$ cat src/rtl/network_interface_tx_pkg.sv
`default_nettype none
// ============================================================================
// Module      : network_interface_tx_pkg
// Description : Flit encoding shared by the transmit network interface, the
//               router Port and the receive network interface. It holds the
//               flit type codes, the position of the type field, the HEAD
//               flit field offsets and the packetizer state encoding.
// Revision    : 1.0 - initial release
// ============================================================================
package network_interface_tx_pkg;

  // Flit type codes. They sit in the top TYPE_WIDTH bits of every flit.
  localparam logic [1:0] FLIT_HEAD = 2'b01;
  localparam logic [1:0] FLIT_BODY = 2'b10;
  localparam logic [1:0] FLIT_TAIL = 2'b11;

  // HEAD flit layout: destination at the LSBs, source directly above it.
  localparam int HEAD_DEST_LSB = 0;

  // Bit position of the MSB of the type field for a given flit width.
  function automatic int type_msb(input int data_width);
    return data_width - 1;
  endfunction

  // LSB of the source field in a HEAD flit.
  function automatic int head_src_lsb(input int request_width);
    return HEAD_DEST_LSB + request_width;
  endfunction

  // Packetizer state encoding.
  localparam logic [0:0] ST_IDLE    = 1'b0;
  localparam logic [0:0] ST_PAYLOAD = 1'b1;

endpackage : network_interface_tx_pkg
`default_nettype wire

$ cat src/rtl/network_interface_tx_flit_out_reg.sv
`default_nettype none
// ============================================================================
// Module      : network_interface_tx_flit_out_reg
// Description : Single-entry valid/ready output register. A new word is
//               captured whenever the slot is free and i_load is high. While
//               the held word is stalled (o_valid && !i_ready), data and valid
//               stay stable.
// Ports       : clk, rst     - clock, synchronous active-high reset
//               i_load       - capture i_data (only honoured when slot free)
//               i_data       - word to capture
//               i_ready      - downstream ready
//               o_data       - registered word
//               o_valid      - registered word valid
//               o_slot_free  - register can take a new word this cycle
// Revision    : 1.0 - initial release
// ============================================================================
module network_interface_tx_flit_out_reg #(
  parameter int WIDTH = 32
) (
  input  logic             clk,
  input  logic             rst,
  input  logic             i_load,
  input  logic [WIDTH-1:0] i_data,
  input  logic             i_ready,
  output logic [WIDTH-1:0] o_data,
  output logic             o_valid,
  output logic             o_slot_free
);

  logic [WIDTH-1:0] r_data;
  logic             r_valid;

  // Free when empty or when the current word leaves this cycle; this lets a
  // new word replace the departing one with no bubble.
  assign o_slot_free = !r_valid || i_ready;

  always_ff @(posedge clk) begin
    if (rst) begin
      r_data  <= '0;
      r_valid <= 1'b0;
    end else if (o_slot_free) begin
      if (i_load) begin
        r_data  <= i_data;
        r_valid <= 1'b1;
      end else begin
        r_valid <= 1'b0;
      end
    end
  end

  assign o_data  = r_data;
  assign o_valid = r_valid;

endmodule : network_interface_tx_flit_out_reg
`default_nettype wire

$ cat src/rtl/network_interface_tx.sv
`default_nettype none
// ============================================================================
// Module      : network_interface_tx
// Description : Packetizer between a processing node and a router input
//               port. Accepts a destination, then FlitPerPacket-1 payload
//               words, and emits HEAD, BODY..., TAIL flits through a single
//               registered output stage at one flit per cycle.
// Ports       : clk, rst                     - clock, sync active-high reset
//               dest_in/dest_valid/dest_ready - destination handshake
//               payload_in/_valid/_ready      - payload word handshake
//               data_out/valid_out/ready_out  - flit stream to router
//               busy                          - packet in progress
//               packets_sent                  - TAIL flits accepted (wraps)
// Revision    : 1.0 - initial release
// ============================================================================
module network_interface_tx
  import network_interface_tx_pkg::*;
#(
  parameter int N             = 2,
  parameter int INDEX         = 1,
  parameter int DATA_WIDTH    = 32,
  parameter int TYPE_WIDTH    = 2,
  parameter int REQUEST_WIDTH = 1,
  parameter int FlitPerPacket = 6,
  parameter int PhitPerFlit   = 1
) (
  input  logic                             clk,
  input  logic                             rst,
  input  logic [REQUEST_WIDTH-1:0]         dest_in,
  input  logic                             dest_valid,
  output logic                             dest_ready,
  input  logic [DATA_WIDTH-TYPE_WIDTH-1:0] payload_in,
  input  logic                             payload_valid,
  output logic                             payload_ready,
  output logic [DATA_WIDTH-1:0]            data_out,
  output logic                             valid_out,
  input  logic                             ready_out,
  output logic                             busy,
  output logic [15:0]                      packets_sent
);

  localparam int TYPE_MSB  = type_msb(DATA_WIDTH);
  localparam int SRC_LSB   = head_src_lsb(REQUEST_WIDTH);
  localparam int CNT_WIDTH = $clog2(FlitPerPacket);
  // Payload words with cnt below this value are BODY; the rest is TAIL.
  localparam int LAST_BODY = FlitPerPacket - 2;

  generate
    if (FlitPerPacket < 2 || PhitPerFlit != 1 || INDEX >= N ||
        DATA_WIDTH < TYPE_WIDTH + 2 * REQUEST_WIDTH) begin : g_bad_params
      $error("network_interface_tx: unsupported parameter combination");
    end
  endgenerate

  logic [0:0]            r_state;
  logic [0:0]            w_state_next;
  logic [CNT_WIDTH-1:0]  r_cnt;
  logic [15:0]           r_packets_sent;
  logic                  w_slot_free;
  logic                  w_dest_hs;
  logic                  w_payload_hs;
  logic                  w_is_tail;
  logic                  w_load;
  logic [DATA_WIDTH-1:0] w_head;
  logic [DATA_WIDTH-1:0] w_payload_flit;
  logic [DATA_WIDTH-1:0] w_flit;
  logic [TYPE_WIDTH-1:0] w_payload_type;
  logic [TYPE_WIDTH-1:0] w_out_type;

  // --------------------------------------------------------------------------
  // FSM: state register
  // --------------------------------------------------------------------------
  always_ff @(posedge clk) begin
    if (rst) begin
      r_state <= ST_IDLE;
    end else begin
      r_state <= w_state_next;
    end
  end

  // --------------------------------------------------------------------------
  // FSM: next state
  // --------------------------------------------------------------------------
  always_comb begin
    w_state_next = r_state;
    case (r_state)
      ST_IDLE:    if (w_dest_hs) w_state_next = ST_PAYLOAD;
      ST_PAYLOAD: if (w_payload_hs && w_is_tail) w_state_next = ST_IDLE;
      default:    w_state_next = ST_IDLE;
    endcase
  end

  // --------------------------------------------------------------------------
  // FSM: outputs. Both readies are forced low while rst is high so nothing
  // is accepted in the reset cycle itself.
  // --------------------------------------------------------------------------
  always_comb begin
    dest_ready    = 1'b0;
    payload_ready = 1'b0;
    case (r_state)
      ST_IDLE:    dest_ready    = w_slot_free && !rst;
      ST_PAYLOAD: payload_ready = w_slot_free && !rst;
      default:    ;
    endcase
  end

  assign w_dest_hs    = dest_valid && dest_ready;
  assign w_payload_hs = payload_valid && payload_ready;
  assign w_is_tail    = !(int'(r_cnt) < LAST_BODY);
  assign w_load       = w_dest_hs || w_payload_hs;

  // --------------------------------------------------------------------------
  // Flit assembly
  // --------------------------------------------------------------------------
  always_comb begin
    w_head                                  = '0;
    w_head[TYPE_MSB -: TYPE_WIDTH]          = TYPE_WIDTH'(FLIT_HEAD);
    w_head[HEAD_DEST_LSB +: REQUEST_WIDTH]  = dest_in;
    w_head[SRC_LSB +: REQUEST_WIDTH]        = REQUEST_WIDTH'(INDEX);
  end

  assign w_payload_type = w_is_tail ? TYPE_WIDTH'(FLIT_TAIL) : TYPE_WIDTH'(FLIT_BODY);
  assign w_payload_flit = {w_payload_type, payload_in};
  assign w_flit         = w_dest_hs ? w_head : w_payload_flit;

  // --------------------------------------------------------------------------
  // Payload word counter, restarted by each accepted destination
  // --------------------------------------------------------------------------
  always_ff @(posedge clk) begin
    if (rst) begin
      r_cnt <= '0;
    end else if (w_dest_hs) begin
      r_cnt <= '0;
    end else if (w_payload_hs) begin
      r_cnt <= r_cnt + 1'b1;
    end
  end

  network_interface_tx_flit_out_reg #(
    .WIDTH (DATA_WIDTH)
  ) u_out_reg (
    .clk         (clk),
    .rst         (rst),
    .i_load      (w_load),
    .i_data      (w_flit),
    .i_ready     (ready_out),
    .o_data      (data_out),
    .o_valid     (valid_out),
    .o_slot_free (w_slot_free)
  );

  // --------------------------------------------------------------------------
  // Completed-packet counter: counts TAIL flits taken by the router
  // --------------------------------------------------------------------------
  assign w_out_type = data_out[TYPE_MSB -: TYPE_WIDTH];

  always_ff @(posedge clk) begin
    if (rst) begin
      r_packets_sent <= '0;
    end else if (valid_out && ready_out && w_out_type == TYPE_WIDTH'(FLIT_TAIL)) begin
      r_packets_sent <= r_packets_sent + 16'd1;
    end
  end

  assign packets_sent = r_packets_sent;
  assign busy         = (r_state != ST_IDLE) || valid_out;

endmodule : network_interface_tx
`default_nettype wire

$ cat config.mk
export PLATFORM = asap7
export DESIGN_NAME = network_interface_tx
export DESIGN_NICKNAME = d
export VERILOG_FILES = /design/src/rtl/network_interface_tx_pkg.sv /design/src/rtl/network_interface_tx_flit_out_reg.sv /design/src/rtl/network_interface_tx.sv
export SDC_FILE = /design/constraint.sdc
export NUM_CORES = 1
export LEC_CHECK = 0
export BUFFER_PORTS_ARGS = -buffer_cell BUFx2_ASAP7_75t_R
export CORE_ASPECT_RATIO = 1.75
export CORE_MARGIN = 3
export CORE_UTILIZATION = 30
export CORNER = BC
export DETAILED_ROUTE_END_ITERATION = 8
export SLEW_MARGIN = 0
export SYNTH_ARGS = -nofsm -noshare
export SYNTH_HDL_FRONTEND = slang
export SYNTH_SLANG_ARGS = --single-unit
$ cat constraint.sdc
# times in ps, capacitances in fF
create_clock -name clk -period 205 [get_ports clk]
set_input_delay 20.5 -clock clk [delete_from_list [all_inputs] [get_ports clk]]
set_output_delay 20.5 -clock clk [all_outputs]
set_load 5 [all_outputs]
# After elaboration in Yosys (flattened, before gate mapping)
# Index checks and enable logic that the tools add are counted.
# classes
eq_ne	1
bitwise_logic	1
reduce_logical	14
order_cmp	1
add_sub_neg	2
mux	8
# ops
operator	count
two-way mux 32 bit	1
adder 16 x 1 -> 16 bit (second input constant)	1
logical AND 1 bit	6
two-way mux 1 bit	6
adder 3 x 1 -> 3 bit (second input constant)	1
logical NOT 1 bit	3
logical OR 1 bit	3
< comparator 3 bit (second input constant)	1
== test 2 bit (second input constant)	1
one-hot mux 1 bit (2 select lines)	1
AND reduction 2 bit	1
OR reduction 2 bit	1
NOT 1 bit	1
# totals
register_bits	53
elab_cells	32
out_inout_bits	52
in_bits	36

# Logic depth before layout (Yosys ltp)
# Gate-level depths: netlist of the first run.
# logic_depth
depth_word	8
mapped_depth	6
depth_no_buf	4

# By module
# Synthesis of the first run repeated with hierarchy kept, for this count alone.
# unflattened
cells_unflattened	297
area_unflattened_um2	37.529
# by_module_without_submodules
module	area_each_um2	instances	seq_area_each_um2	cells_each
network_interface_tx_flit_out_reg	18.969	1	9.623	145
network_interface_tx	18.560	1	5.832	152

# Worst setup path after synthesis of the first run
# Ideal clock, no wire load.
# synth_timing
path_type	register to register
start	register u_out_reg.r_valid, in the netlist u_out_reg.o_valid
end	register r_packets_sent[11], in the netlist packets_sent[11]
path_stages_with_launch	6
path_buffers	1
setup_slack_ps	15.2
required_time_ps	194.9
setup_ps	10.1
arrival_ps	179.7
period_less_slack_ps	189.8
cell_sequence	DFFHQNx1 -> OR2x2 -> OR5x1 -> BUFx6f -> OR4x1 -> OA211x2
# synth_via
elab_chain_cells	2
# synth_lines
element	line	source
start, declared	network_interface_tx_flit_out_reg.sv:31	logic r_valid;
start signal, assigned	network_interface_tx_flit_out_reg.sv:40	r_valid <= 1'b0;
start signal, assigned	network_interface_tx_flit_out_reg.sv:44	r_valid <= 1'b1;
start signal, assigned	network_interface_tx_flit_out_reg.sv:46	r_valid <= 1'b0;
logical AND 1 bit (2 in series)	network_interface_tx.sv:160	end else if (valid_out && ready_out && w_out_type == TYPE_WIDTH'(FLIT_TAIL)) begin
end signal, assigned	network_interface_tx.sv:161	r_packets_sent <= r_packets_sent + 16'd1;
end, declared	network_interface_tx.sv:58	logic [15:0] r_packets_sent;
# No other way between the ends.
# A chain may end at the register's enable or synchronous reset.

# Worst setup path in the final report of the first run
# layout_timing
start	register u_out_reg.r_valid, in the netlist u_out_reg.o_valid
end	output port dest_ready
# layout_via
elab_chain_cells	4
# layout_lines
element	line	source
logical NOT 1 bit	network_interface_tx_flit_out_reg.sv:35	assign o_slot_free = !r_valid || i_ready;
logical OR 1 bit	network_interface_tx_flit_out_reg.sv:35	
logical AND 1 bit	network_interface_tx.sv:101	ST_IDLE: dest_ready = w_slot_free && !rst;
two-way mux 1 bit	network_interface_tx.sv:100	case (r_state)
end, declared	network_interface_tx.sv:31	output logic dest_ready,
# No other way between the ends.

==> results of run 1 <==
-- metrics by stage --
stage	hold slack [ps]	total power, mW	util	cell area, sq um
after global routing	2.09	0.777	0.436	46.5
after CTS	0.0121	0.764	0.436	46.4
after floorplan	23.1	0.484	-	32.9
final	2.40	0.757	0.436	46.5
after detailed placement	35.1	0.516	0.394	41.9
after global placement	35.0	0.516	0.394	41.9
-- power by group through the flow --
stage                     clock network [mW]  registers (mW)  logic (mW)
after floorplan                            0           0.423      0.0611
after global placement                     0           0.424      0.0916
after detailed placement                   0           0.424      0.0919
after CTS                              0.243           0.408       0.113
after global routing                   0.251           0.409       0.117
final                                  0.237           0.408       0.112
-- worst min path at each step --
stage | end
final | u_out_reg.o_valid$_SDFFE_PP0P_
after global routing | u_out_reg.o_data[10]$_SDFFE_PP0P_
after CTS | u_out_reg.o_data[0]$_SDFFE_PP0P_
after detailed placement | u_out_reg.o_data[19]$_SDFFE_PP0P_
after global placement | u_out_reg.o_data[4]$_SDFFE_PP0P_
after floorplan | u_out_reg.o_data[19]$_SDFFE_PP0P_
-- logic make-up after synthesis --
family,Yosys count
flops,53
compound gates,52
buf+inv,73
xor+xnor,3
simple gates,73
-- cells in the final DEF (no fill, tap or decap), types with 3 or more instances in the layout --
cell / n
OAI21x1_ASAP7_75t_R: 4
INVx1_ASAP7_75t_R: 58
OR4x1_ASAP7_75t_R: 8
AND3x1_ASAP7_75t_R: 11
OA21x2_ASAP7_75t_R: 4
OR5x1_ASAP7_75t_R: 5
NOR2x1_ASAP7_75t_R: 8
AND2x2_ASAP7_75t_R: 6
OR2x2_ASAP7_75t_R: 6
BUFx3_ASAP7_75t_R: 10
OR3x1_ASAP7_75t_R: 3
AO21x1_ASAP7_75t_R: 5
AO32x1_ASAP7_75t_R: 17
BUFx4_ASAP7_75t_R: 5
OA211x2_ASAP7_75t_R: 16
BUFx2_ASAP7_75t_R: 137
DFFHQNx1_ASAP7_75t_R: 53
NAND2x1_ASAP7_75t_R: 15
AND5x1_ASAP7_75t_R: 3
OR4x2_ASAP7_75t_R: 3
-- registers in the layout (all words and copies together), names as in the netlist --
register and count:
packets_sent 16, r_cnt 3, r_state 1, u_out_reg.o_data 32, u_out_reg.o_valid 1
-- critical path: stages, from the launching register on --
cell and delay (ps):
DFFHQNx1_ASAP7_75t_R 50, BUFx3_ASAP7_75t_R 19, OR2x4_ASAP7_75t_R 21, AND3x1_ASAP7_75t_R 20
BUFx2_ASAP7_75t_R 21
-- layout make-up --
| class | instances | area, sq um | share of cell area |
|---|---|---|---|
| timing repair buffer | 147 | 10.9 | 0.235 |
| multi-input combinational | 128 | 13.7 | 0.294 |
| clock inverter | 1 | 0.117 | 0.00251 |
| clock buffer | 7 | 0.816 | 0.0176 |
| inverter | 58 | 2.54 | 0.0546 |
| sequential | 53 | 15.5 | 0.333 |
| tap | 100 | 2.92 | 0.0628 |
-- metal layers --
layer	wire length (um)	up-vias
M5	82	0
M7	0	-
M1	-	1141
M2	292	1448
M4	123	57
M6	0	0
M3	465	170
==> flow_metrics.env, run 1 <==
export IMPL_outcome="finished, final reports clean"
export IMPL_post_drt_wl_per_cell_um=1.95
export IMPL_synth_lib_cells_used_distinct=29
export IMPL_final_cell_count_no_fill=494
export IMPL_grt_use_m2=0.0653
export IMPL_clk_latency_ps=45
export IMPL_synth_top_area_share=0.470
export IMPL_cts_resized=0
export IMPL_totalNegativeSetupSlack_ps=0
export IMPL_die_w_um=13.9
export IMPL_numPlacedInstances=437
export IMPL_seq_area_frac_synth=0.470
export IMPL_hold_violations=0
export IMPL_dp_slack_ps=18.2
export IMPL_largest_family_of_logic_cells_by_synthesized_area="simple AND/OR/NAND/NOR gates"
export IMPL_drv_max_cap_violation_count=0
export IMPL_startpoint_type="flip-flop"
export IMPL_syn_mean_instance_area_sq_um=0.129
export IMPL_data_required_time_of_the_critical_path_ps=185
export IMPL_share_comb_of_total_power=0.148
export IMPL_antenna_cells_inserted=0
export IMPL_place_hpwl_um=760
export IMPL_post_synth_top_area_cell="DFFHQNx1_ASAP7_75t_R"
export IMPL_rr_worst_depth=5
export IMPL_cts_made_buffers=5
export IMPL_clk_pin_slew_ps=23
export IMPL_asyncSetResetFlopFracSynth=0
export IMPL_power_leakage_nw=28.1
export IMPL_crit_path_end="dest_ready"
export IMPL_grt_use_m4=0.0282
export IMPL_maxSlewViolCount=0
export IMPL_synth_xor_xnor_area_share=0.0146
export IMPL_min_delay_path_class="input port to flip-flop"
export IMPL_internal_power_uw=558
export IMPL_grt_max_degree=33
export IMPL_synth_cell_area_sq_um=32.9
export IMPL_drt_wl_total_um=962
export IMPL_finClkSkew_ps=3.72
export IMPL_post_cts_hold_buffer_count=48
export IMPL_hold_path_startpoint="rst"
export IMPL_clockRootBuffer="BUFx4_ASAP7_75t_R"
export IMPL_timing_worst_slew_pin_value_ps=61.6
export IMPL_r2r_setup_slack_ps=19
export IMPL_die_y_um=19.8
export IMPL_critical_path_endpoint_type="output pin"
export IMPL_n_fill_cell=544
export IMPL_synth_top_cells_by_area="DFFHQNx1_ASAP7_75t_R, INVx1_ASAP7_75t_R, AO32x1_ASAP7_75t_R"
export IMPL_routed_via_count=2816
export IMPL_rr_endpoint="packets_sent[4]$_SDFFE_PP0P_"
export IMPL_leading_cell_types_by_count_after_synthesis="INVx1_ASAP7_75t_R, DFFHQNx1_ASAP7_75t_R, AO32x1_ASAP7_75t_R, OA211x2_ASAP7_75t_R, NAND2x1_ASAP7_75t_R"
export IMPL_hold_path_cell_count=3
export IMPL_areaGrowthSynthToFinish_pct=41.3
export IMPL_drcViolationCount=0
export IMPL_ir_drop_uv=6870
export IMPL_design_portCount=88
export IMPL_syn_instance_count=254
export IMPL_clkPwrFrac=0.313
export IMPL_yosys_area_share_adder=0
export IMPL_tritoncts="built"
export IMPL_grt_use_m3=0.0866
export IMPL_maxClockFrequency_ghz=5.06
export IMPL_vias_in_the_first_global_route=2765
export IMPL_final_worst_setup_slack_ps=7.52
export IMPL_clockBufferDepth=2
export IMPL_drive_gt1_frac=0.492
export IMPL_worstReg2RegStart="u_out_reg.o_valid$_SDFFE_PP0P_"
export IMPL_synth_ff_latch_count=53
export IMPL_core_rowCount=50
export IMPL_cp_arrival_ps=177
export IMPL_power_per_cell_area_mw_per_mm2=16300
export IMPL_numClockSinks=53
export IMPL_count_leader_synth="INVx1_ASAP7_75t_R"
export IMPL_post_synth_and_or_nand_nor_area_fraction=0.214
export IMPL_launch_point_of_the_critical_path="u_out_reg.o_valid$_SDFFE_PP0P_"
export IMPL_per_cell_via_count_in_the_routed_design=5.70
export IMPL_grt_pass1_wl_um=1430
export IMPL_detail_route_iter0_violations=48
export IMPL_path_class="flip-flop to output pin"
export IMPL_total_switching_power_uw=199
export IMPL_dieArea_sq_um=276
export IMPL_track_usage=0.0413
export IMPL_switching_share=0.262
export IMPL_mapped_nets=290
export IMPL_drt_pass1_iterations=3
export IMPL_core_area_sq_um=106
export IMPL_initial_utilization=0.309
export IMPL_io_buffer_count=87
export IMPL_nNetsFinal=429
export IMPL_fin_crit_ps=197
export IMPL_routabilityCongestion=0.544
export IMPL_final_period_utilization=0.963
export IMPL_globalRoute_totalOverflow=0
export IMPL_synth_ff_type="DFFHQNx1_ASAP7_75t_R"
export IMPL_timing_slew_headroom=0.808
export IMPL_global_route_peak_usage_layer="M3"
export IMPL_setup_repair_after_global_routing_missed_its_margin="no"
export IMPL_antenna_violating_nets_post_route=0
export IMPL_cts_setup_buffers=0
export IMPL_synthesized_area_fraction_occupied_by_ao_oa_aoi_and_oai_cells=0.188
export IMPL_setup_viol=0
export IMPL_pwr_share_seq=0.539
export IMPL_yosysWarningCount=1
export IMPL_worst_path_max_fanout=4
export IMPL_cts_htree_levels=2
Note: power is estimated with default switching activity, not from simulation.
==> run 2, diff against run 1 <==
- CORE_ASPECT_RATIO: 1.75 -> unset
- REMOVE_ABC_BUFFERS: unset -> 1
- SETUP_SLACK_MARGIN: unset -> 10.0
==> run 2 against run 1 <==
Setup slack improved by 8.8 ps. Sequential power about the same. Clock skew increased by 0.67 ps. Global-route usage about the same. Sequential cell count unchanged. Clock power decreased by 2%. Routed wire length decreased by 2.1%. Combinational power about the same. Via count decreased by 2.5%. First-iteration DRC count increased to 2.6 times the previous value. Critical path type is now flip-flop to flip-flop. Critical endpoint is now packets_sent[4]$_SDFFE_PP0P_. Highest routed layer unchanged.
==> flow_metrics.env, run 2 (synthesis gave the netlist of run 1 again) <==
export IMPL_hold_end="u_out_reg.o_data[0]$_SDFFE_PP0P_"
export IMPL_nNetsFinal=427
export IMPL_clockRootBuffer="BUFx2_ASAP7_75t_R"
export IMPL_dieArea_sq_um=271
export IMPL_antenna_cells_inserted=0
export IMPL_final_worst_setup_slack_ps=16.3
export IMPL_maxSlewViolCount=0
export IMPL_final_core_utilization=0.437
export IMPL_antenna_violating_nets_post_route=0
export IMPL_hold_path_startpoint="dest_valid"
export IMPL_startpoint_type="flip-flop"
export IMPL_cts_htree_levels=2
export IMPL_cts_made_buffers=5
export IMPL_vias_in_the_first_global_route=2688
export IMPL_drt_wl_total_um=942
export IMPL_ir_drop_uv=4260
export IMPL_clk_latency_ps=44
export IMPL_io_buffer_count=87
export IMPL_path_class="flip-flop to flip-flop"
export IMPL_numClockSinks=53
export IMPL_worstReg2RegStart="u_out_reg.o_valid$_SDFFE_PP0P_"
export IMPL_outcome="finished, final reports clean"
export IMPL_drive_gt1_frac=0.495
export IMPL_final_design_area_no_fill_sq_um=45.5
export IMPL_dp_slack_ps=10.9
export IMPL_numPlacedInstances=409
export IMPL_most_common_cell_after_layout_fill_and_taps_aside="BUFx2_ASAP7_75t_R"
export IMPL_drv_max_cap_violation_count=0
export IMPL_hold_violations=0
export IMPL_detail_route_wirelength_m2_um=315
export IMPL_die_y_um=16.5
export IMPL_post_drt_wl_per_cell_um=2.02
export IMPL_clk_pin_slew_ps=34
export IMPL_finClkSkew_ps=4.39
export IMPL_timing_worst_slew_pin_value_ps=57.0
export IMPL_core_rowCount=37
export IMPL_place_hpwl_um=714
export IMPL_n_fill_cell=529
export IMPL_final_period_utilization=0.920
export IMPL_track_usage=0.0415
export IMPL_cp_arrival_ps=220
export IMPL_globalRoute_totalOverflow=0
export IMPL_maxClockFrequency_ghz=5.30
export IMPL_wl_m3_um=372
export IMPL_rr_endpoint="packets_sent[4]$_SDFFE_PP0P_"
export IMPL_grt_pass1_wl_um=1410
export IMPL_fin_crit_ps=189
export IMPL_design_portCount=88
export IMPL_rr_worst_depth=5
export IMPL_route_m4_wl_um=187
export IMPL_initial_utilization=0.316
export IMPL_post_layout_total_power_uw=753
export IMPL_clockBufferDepth=2
export IMPL_drcViolationCount=0
export IMPL_r2r_setup_slack_ps=16
export IMPL_grt_max_degree=33
export IMPL_per_cell_via_count_in_the_routed_design=5.89
export IMPL_core_area_sq_um=104
export IMPL_drt_pass1_iterations=4
export IMPL_power_leakage_nw=27.9
export IMPL_critical_path_endpoint_type="flip-flop"
export IMPL_setup_viol=0
export IMPL_routed_via_count=2746
export IMPL_dpl_cell_area_sq_um=41.0
export IMPL_top_library_cells_by_usage_in_the_layout_fill_and_taps_aside="BUFx2_ASAP7_75t_R, INVx1_ASAP7_75t_R, DFFHQNx1_ASAP7_75t_R, AO32x1_ASAP7_75t_R, OA211x2_ASAP7_75t_R"
export IMPL_setup_repair_after_global_routing_missed_its_margin="no"
export IMPL_hold_path_cell_count=3
export IMPL_detail_route_iter0_violations=125
export IMPL_power_per_cell_area_mw_per_mm2=16600
export IMPL_die_w_um=16.5
export IMPL_min_delay_path_class="input port to flip-flop"
export IMPL_final_cell_count_no_fill=466
export IMPL_largest_reg_flops=32
export IMPL_data_required_time_of_the_critical_path_ps=236
export IMPL_routabilityCongestion=0.544
export IMPL_worst_path_max_fanout=7
export IMPL_areaGrowthSynthToFinish_pct=38.3
export IMPL_tritoncts="built"
export IMPL_timing_slew_headroom=0.822
## run 2: cell count changes in the layout (fill, tap and decap cells not counted), sizes merged
cell | before | now
INV | 59 | 58
BUF | 154 | 153
## run 2: where the power goes
part / internal (mW) / switching (mW) / leakage [nW]
clock network: 0.106 / 0.126 / 0.718
logic: 0.0531 / 0.0575 / 18.4
registers: 0.402 / 0.00713 / 8.76
total: 0.562 / 0.191 / 27.9
## run 2: critical path, cell delays in order (launching register included)
cell and delay (ps):
DFFHQNx2_ASAP7_75t_R 56, OR2x2_ASAP7_75t_R 23, OR5x2_ASAP7_75t_R 49, BUFx3_ASAP7_75t_R 21
OA21x2_ASAP7_75t_R 18, AOI211x1_ASAP7_75t_R 10
## run 2: stage by stage
stage	hold slack [ps]	TNS, ps
2_1_floorplan	15.2	-587
3_3_place_gp	34.9	0
3_5_place_dp	35.1	0
4_1_cts	0.488	0
5_1_grt	2.22	0
6_report	4.39	0
## run 2: how the worst max path moves through the flow
stage / startpoint / to / slack (ps) / cells after the start
floorplan: u_out_reg.o_valid$_SDFFE_PP0P_ / u_out_reg.o_data[19]$_SDFFE_PP0P_ / -31 / 4
global placement: u_out_reg.o_valid$_SDFFE_PP0P_ / packets_sent[11]$_SDFFE_PP0P_ / 12 / 4
detailed placement: u_out_reg.o_valid$_SDFFE_PP0P_ / packets_sent[11]$_SDFFE_PP0P_ / 11 / 4
CTS: u_out_reg.o_valid$_SDFFE_PP0P_ / packets_sent[4]$_SDFFE_PP0P_ / 12 / 5
global route: u_out_reg.o_valid$_SDFFE_PP0P_ / payload_ready / 10 / 4
finish: u_out_reg.o_valid$_SDFFE_PP0P_ / packets_sent[4]$_SDFFE_PP0P_ / 16 / 5
## run 2: timing repair
action | CTS | global route
hold buffers | 47 | 1
gates resized for setup | 1 | 1
gates cloned | 0 | 0
endpoints found under the hold margin | 30 | 1
setup buffers | 0 | 1
setup endpoints to repair | 1 | 3
## run 2: final cells by class
type                            count  area, sq um  share of cell area
Sequential cell                    53         15.5               0.340
Multi-Input combinational cell    128         13.7               0.301
Timing Repair Buffer              145         10.7               0.236
Inverter                           58         2.54              0.0558
Tap cell                           74         2.16              0.0475
Clock buffer                        8        0.904              0.0199
## run 2: per-layer routing
layer | GRT usage | vias to the layer above | part of all wire
M1 | - | 1137 | -
M2 | 0.0755 | 1402 | 0.33
M3 | 0.0685 | 151 | 0.39
M4 | 0.0464 | 56 | 0.20
M5 | 0.0170 | 0 | 0.071
M6 | 0 | 0 | 0
M7 | 0 | - | 0
==> run 3, diff against run 2 <==
- clock period: 205 -> 180 ps (I/O delays scaled with it)
==> run 3 against run 2 <==
Fmax grew 5.5%. Via count grew 4.2%. Clock skew grew 0.13 ps.
==> flow_metrics.env, run 3 (synthesis gave the netlist of run 1 again) <==
export IMPL_final_period_utilization=0.993
export IMPL_cts_made_buffers=5
export IMPL_min_delay_path_class="input port to flip-flop"
export IMPL_top_library_cells_by_usage_in_the_layout_fill_and_taps_aside="BUFx2_ASAP7_75t_R, INVx1_ASAP7_75t_R, DFFHQNx1_ASAP7_75t_R, BUFx3_ASAP7_75t_R, AO32x1_ASAP7_75t_R"
export IMPL_post_layout_total_power_uw=836
export IMPL_rr_worst_depth=5
export IMPL_clk_latency_ps=44
export IMPL_final_cell_count_no_fill=480
export IMPL_data_required_time_of_the_critical_path_ps=213
export IMPL_fin_hold_ws_ps=2.63
export IMPL_startpoint_type="flip-flop"
export IMPL_largest_reg_flops=32
export IMPL_cts_htree_levels=2
export IMPL_grt_pass1_wl_um=1470
export IMPL_ir_drop_uv=5340
export IMPL_cp_arrival_ps=211
export IMPL_power_leakage_nw=30.2
export IMPL_pwr_share_seq=0.557
export IMPL_setup_repair_after_global_routing_missed_its_margin="yes"
export IMPL_design_portCount=88
export IMPL_place_hpwl_um=727
export IMPL_areaGrowthSynthToFinish_pct=43.5
export IMPL_detail_route_iter0_violations=95
export IMPL_grt_max_degree=33
export IMPL_clockBufferDepth=2
export IMPL_path_class="flip-flop to flip-flop"
export IMPL_share_comb_of_total_power=0.165
export IMPL_antenna_cells_inserted=0
export IMPL_die_y_um=16.5
export IMPL_cp_slowest_stage_delay_ps=50
export IMPL_n_fill_cell=549
export IMPL_critPathSlowestCell="DFFHQNx1_ASAP7_75t_R"
export IMPL_timing_slew_headroom=0.857
export IMPL_core_area_sq_um=104
export IMPL_routabilityCongestion=0.545
export IMPL_worst_path_max_fanout=6
export IMPL_critical_path_endpoint_type="flip-flop"
export IMPL_power_per_cell_area_mw_per_mm2=17700
export IMPL_clk_pin_slew_ps=37
export IMPL_maxSlewViolCount=0
export IMPL_timing_critical_path_cells="OR2x2 > OR5x1 > BUFx3 > OA21x2 > AOI211x1"
export IMPL_drt_wl_total_um=996
export IMPL_timing_worst_slew_pin_value_ps=45.8
export IMPL_worstReg2RegStart="u_out_reg.o_valid$_SDFFE_PP0P_"
export IMPL_drv_max_cap_violation_count=0
export IMPL_hold_violations=0
export IMPL_drcViolationCount=0
export IMPL_nNetsFinal=441
export IMPL_drive_gt1_frac=0.515
export IMPL_clkPwrFrac=0.279
export IMPL_globalRoute_totalOverflow=0
export IMPL_drt_pass1_iterations=4
export IMPL_die_w_um=16.5
export IMPL_fin_crit_ps=179
export IMPL_post_drt_wl_per_cell_um=2.08
export IMPL_maxClockFrequency_ghz=5.59
export IMPL_launch_point_of_the_critical_path="u_out_reg.o_valid$_SDFFE_PP0P_"
export IMPL_io_buffer_count=87
export IMPL_r2r_setup_slack_ps=1
export IMPL_track_usage=0.0427
export IMPL_outcome="finished, final reports clean"
export IMPL_total_switching_power_uw=227
export IMPL_switching_share=0.272
export IMPL_per_cell_via_count_in_the_routed_design=5.96
export IMPL_internal_power_uw=609
export IMPL_finClkSkew_ps=4.52
export IMPL_crit_path_end="packets_sent[4]$_SDFFE_PP0P_"
export IMPL_clockRootBuffer="BUFx2_ASAP7_75t_R"
export IMPL_most_common_cell_after_layout_fill_and_taps_aside="BUFx2_ASAP7_75t_R"
export IMPL_vias_in_the_first_global_route=2824
export IMPL_initial_utilization=0.316
export IMPL_dieArea_sq_um=271
export IMPL_rr_endpoint="packets_sent[4]$_SDFFE_PP0P_"
export IMPL_antenna_violating_nets_post_route=0
export IMPL_core_rowCount=37
export IMPL_numClockSinks=53
export IMPL_routed_via_count=2860
export IMPL_tritoncts="built"
export IMPL_numPlacedInstances=417
export IMPL_setup_viol=0
[run 3: cell count changes in the layout (fill, tap and decap cells not counted), sizes merged]
cell / change
BUF: +12
INV: +2
[run 3: how the worst min path moves through the flow]
stage	from	endpoint	slack, ps	depth (start not counted)
2_1_floorplan	rst	u_out_reg.o_valid$_SDFFE_PP0P_	13	1
3_3_place_gp	rst	u_out_reg.o_valid$_SDFFE_PP0P_	32	2
3_5_place_dp	rst	u_out_reg.o_valid$_SDFFE_PP0P_	32	2
4_1_cts	payload_in[1]	u_out_reg.o_data[1]$_SDFFE_PP0P_	0.5	4
5_1_grt	payload_in[14]	u_out_reg.o_data[14]$_SDFFE_PP0P_	0.2	3
6_report	payload_in[1]	u_out_reg.o_data[1]$_SDFFE_PP0P_	3	4
[run 3: power by group through the flow]
stage / clock network [mW] / logic (mW) / registers [mW]
final: 0.233 / 0.138 / 0.465
after floorplan: 0 / 0.0598 / 0.483
after detailed placement: 0 / 0.109 / 0.482
after global routing: 0.246 / 0.144 / 0.466
after CTS: 0.236 / 0.135 / 0.465
after global placement: 0 / 0.109 / 0.482
[run 3: per-layer routing]
| metal | GRT usage | share of wire | wire, um |
|---|---|---|---|
| M7 | 0 | 0 | 0 |
| M6 | 0 | 0 | 0 |
| M3 | 0.0751 | 0.41 | 411 |
| M5 | 0.0190 | 0.073 | 73 |
| M4 | 0.0457 | 0.19 | 191 |
| M2 | 0.0731 | 0.32 | 320 |
[run 3: worst max-delay path, delay by kind of cell, from the launching register on]
kind	cells	cell delay, ps
compound gates	2	28
buf+inv	1	23
flops	1	50
simple gates	2	68
[run 3: layout make-up]
cell class	instances	area, sq um	area share
Clock inverter	2	0.146	0.00309
Inverter	58	2.54	0.0538
Timing Repair Buffer	159	12.2	0.259
Clock buffer	6	0.598	0.0127
Multi-Input combinational cell	128	14.0	0.298
Tap cell	74	2.16	0.0457
Sequential cell	53	15.5	0.328
[run 3: what timing repair did]
item                       4_1_cts  5_1_grt
resized for setup                5        7
hold buffers                    51        0
setup endpoints to repair       16       27
pin swaps                        7        7
hold endpoints to repair        31        0
cloned                           0        2
setup buffers                    1        1
[run 3: through the flow]
stage               setup TNS [ps]  area [sq um]  utilization  worst slack, ps
floorplan                    -1452          31.7            -            -56.1
global route                 -29.8          47.2        0.453            -6.19
CTS                         -0.589          46.7        0.448           -0.354
finish                           0          47.2        0.453             1.23
detailed placement               0          41.8        0.402            0.855
global placement                 0          41.8        0.402             2.23
